[src/rtl/rs232_rx_if.sv]
// Serial-receiver bundle: the line input and the byte/strobe/status outputs.
// The receiver takes the slave side; the consumer (or line driver) takes the master side.
interface rs232_rx_if;
    logic       RX;
    logic [7:0] RS_DATAOUT;
    logic       RS_DONE;
    logic       RS_FERR;
    logic       RS_BUSY;

    modport slave (
        input  RX,
        output RS_DATAOUT,
        output RS_DONE,
        output RS_FERR,
        output RS_BUSY
    );

    modport master (
        output RX,
        input  RS_DATAOUT,
        input  RS_DONE,
        input  RS_FERR,
        input  RS_BUSY
    );
endinterface

[src/rtl/rs232_rx.sv]
// 8N1 RS-232 receiver: synchronises RX, rejects start glitches, samples mid-bit,
// and presents each good byte with a one-cycle RS_DONE strobe (RS_FERR on a bad stop bit).
module rs232_rx #(
    parameter int CLKS_PER_BIT = 434
) (
    input  logic        CLK_50MHZ,
    input  logic        RST_N,
    rs232_rx_if.slave   bus
);

    localparam int HALF = CLKS_PER_BIT / 2;
    localparam int CW   = $clog2(CLKS_PER_BIT);

    localparam logic [CW-1:0] CNT_HALF = CW'(HALF - 1);
    localparam logic [CW-1:0] CNT_LAST = CW'(CLKS_PER_BIT - 1);

    typedef enum logic [2:0] {
        S_IDLE,
        S_START,
        S_DATA,
        S_STOP,
        S_BREAK
    } state_t;

    state_t        state;
    state_t        state_nxt;
    logic          rx_m;
    logic          rx_s;
    logic [CW-1:0] cnt;
    logic [2:0]    idx;
    logic [7:0]    sh;
    logic          half_tick;
    logic          bit_tick;

    logic          done_nxt;
    logic          ferr_nxt;
    logic          busy_nxt;
    logic [7:0]    data_q;
    logic          done_q;
    logic          ferr_q;
    logic          busy_q;

    // Synchroniser flops reset to the idle level so reset never looks like a start bit.
    always_ff @(posedge CLK_50MHZ or negedge RST_N) begin
        if (!RST_N) begin
            rx_m <= 1'b1;
            rx_s <= 1'b1;
        end else begin
            // NOTE: non-blocking assignments keep this a true two-stage pipeline.
            rx_m <= bus.RX;
            rx_s <= rx_m;
        end
    end

    assign half_tick = (cnt == CNT_HALF);
    assign bit_tick  = (cnt == CNT_LAST);

    // FSM process 1: state register.
    always_ff @(posedge CLK_50MHZ or negedge RST_N) begin
        if (!RST_N) begin
            state <= S_IDLE;
        end else begin
            state <= state_nxt;
        end
    end

    // FSM process 2: next-state logic.
    always_comb begin
        // NOTE: default assignment first so no path leaves state_nxt unassigned (no latch).
        state_nxt = state;
        case (state)
            S_IDLE: begin
                if (!rx_s) state_nxt = S_START;
            end
            S_START: begin
                if (half_tick) state_nxt = rx_s ? S_IDLE : S_DATA;
            end
            S_DATA: begin
                if (bit_tick && (idx == 3'd7)) state_nxt = S_STOP;
            end
            S_STOP: begin
                if (bit_tick) state_nxt = rx_s ? S_IDLE : S_BREAK;
            end
            S_BREAK: begin
                if (rx_s) state_nxt = S_IDLE;
            end
            default: state_nxt = S_IDLE;
        endcase
    end

    // Bit timer restarts on every state change and between data bits.
    always_ff @(posedge CLK_50MHZ or negedge RST_N) begin
        if (!RST_N) begin
            cnt <= '0;
            idx <= 3'd0;
            sh  <= 8'h00;
        end else begin
            if (state_nxt != state) begin
                cnt <= '0;
            end else if ((state == S_DATA) && bit_tick) begin
                cnt <= '0;
            end else begin
                cnt <= cnt + 1'b1;
            end

            if ((state == S_START) && (state_nxt == S_DATA)) begin
                idx <= 3'd0;
            end else if ((state == S_DATA) && bit_tick) begin
                idx <= idx + 3'd1;
            end

            // LSB arrives first, so shifting right leaves it in bit 0 after eight bits.
            if ((state == S_DATA) && bit_tick) begin
                sh <= {rx_s, sh[7:1]};
            end
        end
    end

    // FSM process 3: output decode, registered below so RX never reaches a port combinationally.
    always_comb begin
        done_nxt = 1'b0;
        ferr_nxt = 1'b0;
        busy_nxt = (state_nxt != S_IDLE);
        if ((state == S_STOP) && bit_tick) begin
            done_nxt = rx_s;
            ferr_nxt = !rx_s;
        end
    end

    always_ff @(posedge CLK_50MHZ or negedge RST_N) begin
        if (!RST_N) begin
            data_q <= 8'h00;
            done_q <= 1'b0;
            ferr_q <= 1'b0;
            busy_q <= 1'b0;
        end else begin
            done_q <= done_nxt;
            ferr_q <= ferr_nxt;
            busy_q <= busy_nxt;
            if (done_nxt) begin
                data_q <= sh;
            end
        end
    end

    assign bus.RS_DATAOUT = data_q;
    assign bus.RS_DONE    = done_q;
    assign bus.RS_FERR    = ferr_q;
    assign bus.RS_BUSY    = busy_q;

endmodule

[src/flat_wrapper.sv]
// flat-port wrapper written by rule: the top's interface ports become plain ports
module rs232_rx_flat 
#(
    parameter int CLKS_PER_BIT = 434
)
  (CLK_50MHZ, RST_N, bus_RX, bus_RS_DATAOUT, bus_RS_DONE, bus_RS_FERR, bus_RS_BUSY);
  rs232_rx_if bus_i ();
  input  logic CLK_50MHZ;
  input  logic RST_N;
  input wire logic [$bits(bus_i.RX)-1:0] bus_RX;
  output wire logic [$bits(bus_i.RS_DATAOUT)-1:0] bus_RS_DATAOUT;
  output wire logic [$bits(bus_i.RS_DONE)-1:0] bus_RS_DONE;
  output wire logic [$bits(bus_i.RS_FERR)-1:0] bus_RS_FERR;
  output wire logic [$bits(bus_i.RS_BUSY)-1:0] bus_RS_BUSY;
  assign bus_i.RX = bus_RX;
  assign bus_RS_DATAOUT = bus_i.RS_DATAOUT;
  assign bus_RS_DONE = bus_i.RS_DONE;
  assign bus_RS_FERR = bus_i.RS_FERR;
  assign bus_RS_BUSY = bus_i.RS_BUSY;
  rs232_rx #(.CLKS_PER_BIT(CLKS_PER_BIT)) u_core (.CLK_50MHZ(CLK_50MHZ), .RST_N(RST_N), .bus(bus_i));
endmodule
[config.mk]
export PLATFORM = ihp-sg13g2
export DESIGN_NAME = rs232_rx_flat
export DESIGN_NICKNAME = d
export VERILOG_FILES = /design/src/rtl/rs232_rx_if.sv /design/src/rtl/rs232_rx.sv /design/src/flat_wrapper.sv
export SDC_FILE = /design/constraint.sdc
export NUM_CORES = 1
export LEC_CHECK = 0
export BUFFER_PORTS_ARGS = -buffer_cell sg13g2_buf_2
export CAP_MARGIN = 0
export CELL_PAD_IN_SITES_DETAIL_PLACEMENT = 1
export CELL_PAD_IN_SITES_GLOBAL_PLACEMENT = 2
export CORE_UTILIZATION = 42
export DETAILED_ROUTE_END_ITERATION = 6
export PLACE_DENSITY_LB_ADDON = 0.05
export SLEW_MARGIN = 20
export SYNTH_ARGS = -nofsm -noshare
export SYNTH_HDL_FRONTEND = slang
export SYNTH_SLANG_ARGS = --single-unit
export TNS_END_PERCENT = 30
[constraint.sdc]
create_clock -name CLK_50MHZ -period 1.5 [get_ports CLK_50MHZ]
set_clock_uncertainty 0.1 [all_clocks]
set_input_delay 0.3 -clock CLK_50MHZ [delete_from_list [all_inputs] [get_ports CLK_50MHZ]]
set_output_delay 0.3 -clock CLK_50MHZ [all_outputs]
set_load 0.01 [all_outputs]
Word-level counts from Yosys, hierarchy flattened:

Index checks and enable logic that the tools add are counted.

* register bits: 36
* output and inout port bits: 11

* add/subtract/negate cells: 2
* equal/unequal tests: 9
* mux-type cells: 14
* reductions and logical operators: 8

Operators by type and width (count)
* 2-to-1 mux 3 bit: 8
* 2-to-1 mux 9 bit: 2
* one-hot mux 3 bit (5 select lines): 1
* adder 9 x 1 -> 9 bit (second input constant): 1
* == test 3 x 2 -> 1 bit (second input constant): 3
* == test 9 x 8 -> 1 bit (second input constant): 1
* == test 9 bit (second input constant): 1
* == test 3 bit (second input constant): 2
* logical AND 1 bit: 4
* adder 3 x 1 -> 3 bit (second input constant): 1
* == test 3 x 1 -> 1 bit (second input constant): 1
* zero test 3 bit: 1
* inequality test 3 bit: 1
* nonzero test 3 bit: 1
* 2-to-1 mux 1 bit: 2
* 2-to-1 mux 2 bit: 1
* nonzero test 2 bit: 1
* zero test 1 bit: 1

Logic depth before layout (Yosys ltp):

* word-level depth: 7
* mapped depth: 7
* mapped depth without buffers: 5

Worst setup path before layout:

OpenSTA, ideal clock, no wires.

* path kind: register to register
* start point: register u_core.cnt[0]
* end point: register u_core.data_q[0], in the netlist u_core.bus.RS_DATAOUT[0]
* library setup time: 122 ps
* data arrival time: 1077 ps
* slack: 201 ps
* stages on the path, launching flop included: 8
* path buffers: 2
* clock period less this slack: 1299 ps
* path through: dfrbpq_1 -> and4_1 -> and4_1 -> buf_8 -> nand3_1 -> nor2_2 -> buf_8 -> mux2_1

* cells in the longest elaborated chain, start to end: 3

RTL lines
* start: declaration: line rs232_rx.sv:29 `logic [CW-1:0] cnt;`
* start signal: assignment: line rs232_rx.sv:103 `cnt <= cnt + 1'b1;`
* == test 9 bit: line rs232_rx.sv:56 `assign bit_tick = (cnt == CNT_LAST);`
* logical AND 1 bit: line rs232_rx.sv:124 `if ((state == S_STOP) && bit_tick) begin`
* 2-to-1 mux 1 bit: line rs232_rx.sv:124
* net u_core.done_nxt: line rs232_rx.sv:35 `logic done_nxt;`
* end signal: assignment: line rs232_rx.sv:141 `data_q <= sh;`
* end: declaration: line rs232_rx.sv:38 `logic [7:0] data_q;`

The timed path passes the listed nets, and every way through them passes these cells.
A chain may end at the register's enable or synchronous reset.

Worst setup path after layout:

* start point: register u_core.cnt[5]
* end point: register u_core.sh[1]

* cells in the longest elaborated chain, start to end: 2

RTL lines
* == test 9 bit: line rs232_rx.sv:56
* logical AND 1 bit: line rs232_rx.sv:113 `if ((state == S_DATA) && bit_tick) begin`
* end signal: assignment: line rs232_rx.sv:114 `sh <= {rx_s, sh[7:1]};`
* end: declaration: line rs232_rx.sv:31 `logic [7:0] sh;`

Every way passes these cells.

==> results.txt <==
----------------------------------------------------
[CTS]
  Number of CTS-inserted buffers ... 9
  Cell at the root of the clock tree ... buf_4
  Number of setup buffers added after CTS ... 0
  Insertion delay to the later sink of the worst-skew pair ... between 200 and 250 ps
  Clock transition at the registers of the reported paths ... approximately 40 ps
  Number of buffers on the longest clock path ... 2
  Number of buffers added to fix hold violations after cts ... 0
  Clock tree from TritonCTS ... built
  TritonCTS sink count ... 36
  # resized after CTS ... 0
  CTS H-Tree Depth ... 3

[Route]
  Initial DRC Count ... 27
  Vias post-DR ... approximately 1,100
  Wire length after detailed routing ... 4520 um
  First drt pass iteration count ... 3
  Routed Metal4 length ... ~9 um
  Detailed-route DRC error count ... 0
  Routed Metal2 length ... approximately 2600 um
  Routed length per placed instance ... about 26 um
  Detail Route Antenna Nets ... 0
  Avg Vias per Cell ... a little over 6
  Metal3 wirelength from detailed routing ... 1950 um

[Power and ir drop]
  PnR Total Power ... 2.09 mW
  Max rail drop VDD ... 0.00504 V
  Lkg Pwr ... around 210 nW
  Power per Cell Area ... 649 nW/um^2

[STA]
  RSZ-0062 raised after global routing ... false
  Post-Route Setup TNS ... 0 ps
  Final critical delay including setup and external delays ... ~1400 ps
  Pins over their fanout limit ... 0
  Hold Vio Cnt, Final ... 0
  Slew Limit Fails ... 0
  Final period utilization ... 90.8%
  Worst-Margin Slew ... 260 ps
  Highest clock rate ... between 0.7 and 0.8 GHz
  Final setup violation count ... 0
  Worst max-slew margin expressed relative to the limit ... between 80% and 90%

[Worst setup path]
  Cell with the largest stage delay on the worst path ... dfrbpq_1
  Critical path, cell by cell ... and4_1 > and4_1 > buf_1 > nand2_1 > buf_2 > mux2_1
  Critical path endpoint category ... register
  Flop2flop setup slack ... ~140 ps
  Max incr delay on CP ... ~220 ps
  Start-to-end type of the worst setup path ... register to register
  Most Frequent Cell on Critical Path ... and4_1
  WP buf/inv ... 2
  Endpoint required time on the critical path ... around 1500 ps
  Cell type group with the largest total delay on the critical path ... simple AND/OR/NAND/NOR gates
  Critical path peak fanout ... 8
  Endpoint arrival time on the critical path ... roughly 1400 ps
  Launching element type of the critical path ... register

[Floorplan]
  Count of inserted tapcells ... 0
  Starting density of the core ... 44.5%
  Row count ... 21
  Die Area ... 14,000 um^2
  Core box area ... around 6600 um^2
  Horiz. Die Dim ... between 100 and 150 um
  Io pins ... 14
  Die Height ... ~120 um

[Flow run]
  Max-cap check violation count ... 0

[Finish]
  Inserted Diodes ... 0
  Final Non-Filler Cells ... 175
  Number of nets in the layout ... 176
  Post-synthesis to final-layout area growth ... 10.6%
  Cell area after layout ... between 3000 and 4000 um^2
  Sequential standard cell area ... 1760 um^2
  Fraction of layout cells with a size suffix above 1 ... approximately 15%
  # fillers ... roughly 430
  Post-layout util ... around 49%
  Area of combinational cells with multiple inputs ... 1040 um^2

[Yosys]
  Share of the yosys chip area belonging to registers ... just over 60%
  Number of synthesized register bits ... 36
  Top cells by area in the synthesized netlist ... dfrbpq_1 61%, mux2_1 10%, nor2_1 4.5%
  List of most frequent post-synthesis cells ... 36 x dfrbpq_1, 18 x nor2_1, 16 x mux2_1
  Top FF cell, synth ... dfrbpq_1
  Yosys cell types ... 22
  Area share of the largest cell type after synthesis ... between 60% and 70%
  Yosys warning count ... 1
  Top cell type by total area after synthesis ... dfrbpq_1
  Leading cell type by number of instances after synthesis ... dfrbpq_1
  Net count of the mapped netlist ... about 140
  Instance count of the mapped netlist ... around 140
  Syn avg cell area ... roughly 21 um^2
  Synthesized cell area ... 2910 um^2

[Worst hold path]
  Class of the tightest hold or removal check ... primary input to register

[Place]
  Gpl congestion ... between 0.4 and 0.5
  Number of cells in the design after placement ... roughly 160
  Count of input and output buffers ... 13
  Placed wire-length estimate after detailed placement ... approximately 3400 um
  Cell area after placement ... a little over 3000 um^2

[GRT]
  Remaining global-route overflow ... 0
  Global routing usage summed across all routing layers ... 5.05%
  Antenna violations before repair ... 0
  Largest net degree at the start of global routing ... 9
  Vias in the first global route ... ~1,100
  Wire length of the first global-routing pass ... 7460 um

[Run status]
  Result of the run ... complete, no violations

----------------------------------------------------
[area by class of cell]
| type | count | area share [%] |
|---|---|---|
| clock buffers | 9 | 4.05 |
| flip-flops and latches | 36 | 54.7 |
| clock inverters | 4 | 0.675 |
| repair buffers | 27 | 6.92 |
| multi-input cells | 91 | 32.3 |
| inverters | 8 | 1.35 |
[report_power, final]
group	internal [mW]	switching, mW	total, mW
clock network	0.228	0.226	0.454
registers	1.41	0.0567	1.47
logic	0.0755	0.0945	0.170
total	1.72	0.378	2.09
[final timing paths]
path	end	from	cells after the start
max reg2reg	u_core.sh[1]$_DFFE_PN0P_	u_core.cnt[5]$_DFF_PN0_	6
min in group asynchronous	u_core.cnt[6]$_DFF_PN0_	RST_N	1
max	u_core.sh[1]$_DFFE_PN0P_	u_core.cnt[5]$_DFF_PN0_	6
max in group asynchronous	u_core.sh[2]$_DFFE_PN0P_	RST_N	2
min reg2reg	u_core.rx_s$_DFF_PN1_	u_core.rx_m$_DFF_PN1_	0
min	u_core.rx_m$_DFF_PN1_	bus_RX	2
[metrics by stage]
| stage | hold WS (ps) | worst slack [ps] |
|---|---|---|
| 2_1_floorplan | 83.6 | 201 |
| 3_3_place_gp | 86.4 | 156 |
| 3_5_place_dp | 84.8 | 139 |
| 4_1_cts | 72.4 | 133 |
| 5_1_grt | 55.6 | 38.8 |
| 6_report | 80.1 | 139 |
[per-layer routing]
metal | part of all wire [%] | GRT usage [%]
Metal2 | 57 | 13.6
Metal3 | 43 | 7.40
Metal4 | 0.20 | 0
Metal5 | 0 | 0
[flip-flops by register name, summed over array words and instances (netlist names)]
signal                 cells
u_core.bus.RS_BUSY         1
u_core.bus.RS_DATAOUT      8
u_core.bus.RS_DONE         1
u_core.bus.RS_FERR         1
u_core.cnt                 9
u_core.idx                 3
u_core.rx_m                1
u_core.rx_s                1
u_core.sh                  8
u_core.state               3
[worst reg2reg max path, stage delays in order, from the launching register on]
cell	delay, ps
dfrbpq_1	220
and4_1	190
and4_1	180
buf_1	140
nand2_1	100
buf_2	160
mux2_1	160
[cell usage in the layout, fill, tap and decap left out]
cell type,n
a21o_1,2
a21oi_1,7
and3_1,1
and4_1,4
buf_1,12
buf_2,15
buf_4,9
dfrbpq_1,36
inv_1,12
mux2_1,16
nand2_1,6
nand2b_1,3
nand3_1,6
nand4_1,5
nor2_1,18
nor2_2,1
nor2b_1,3
nor3_1,3
nor3_2,1
o21ai_1,3
or3_1,1
xnor2_1,5
xor2_1,6
[cells by family (layout without fill, tap and decap cells)]
family	count (synthesis)	count (layout)	synth area share (%)
simple gates	52	52	16.3
flops	36	36	60.5
mux	16	16	9.96
compound gates	12	12	3.99
buf+inv	12	48	3.74
xor+xnor	11	11	5.48
No activity file was read; power rests on OpenSTA's default activity.
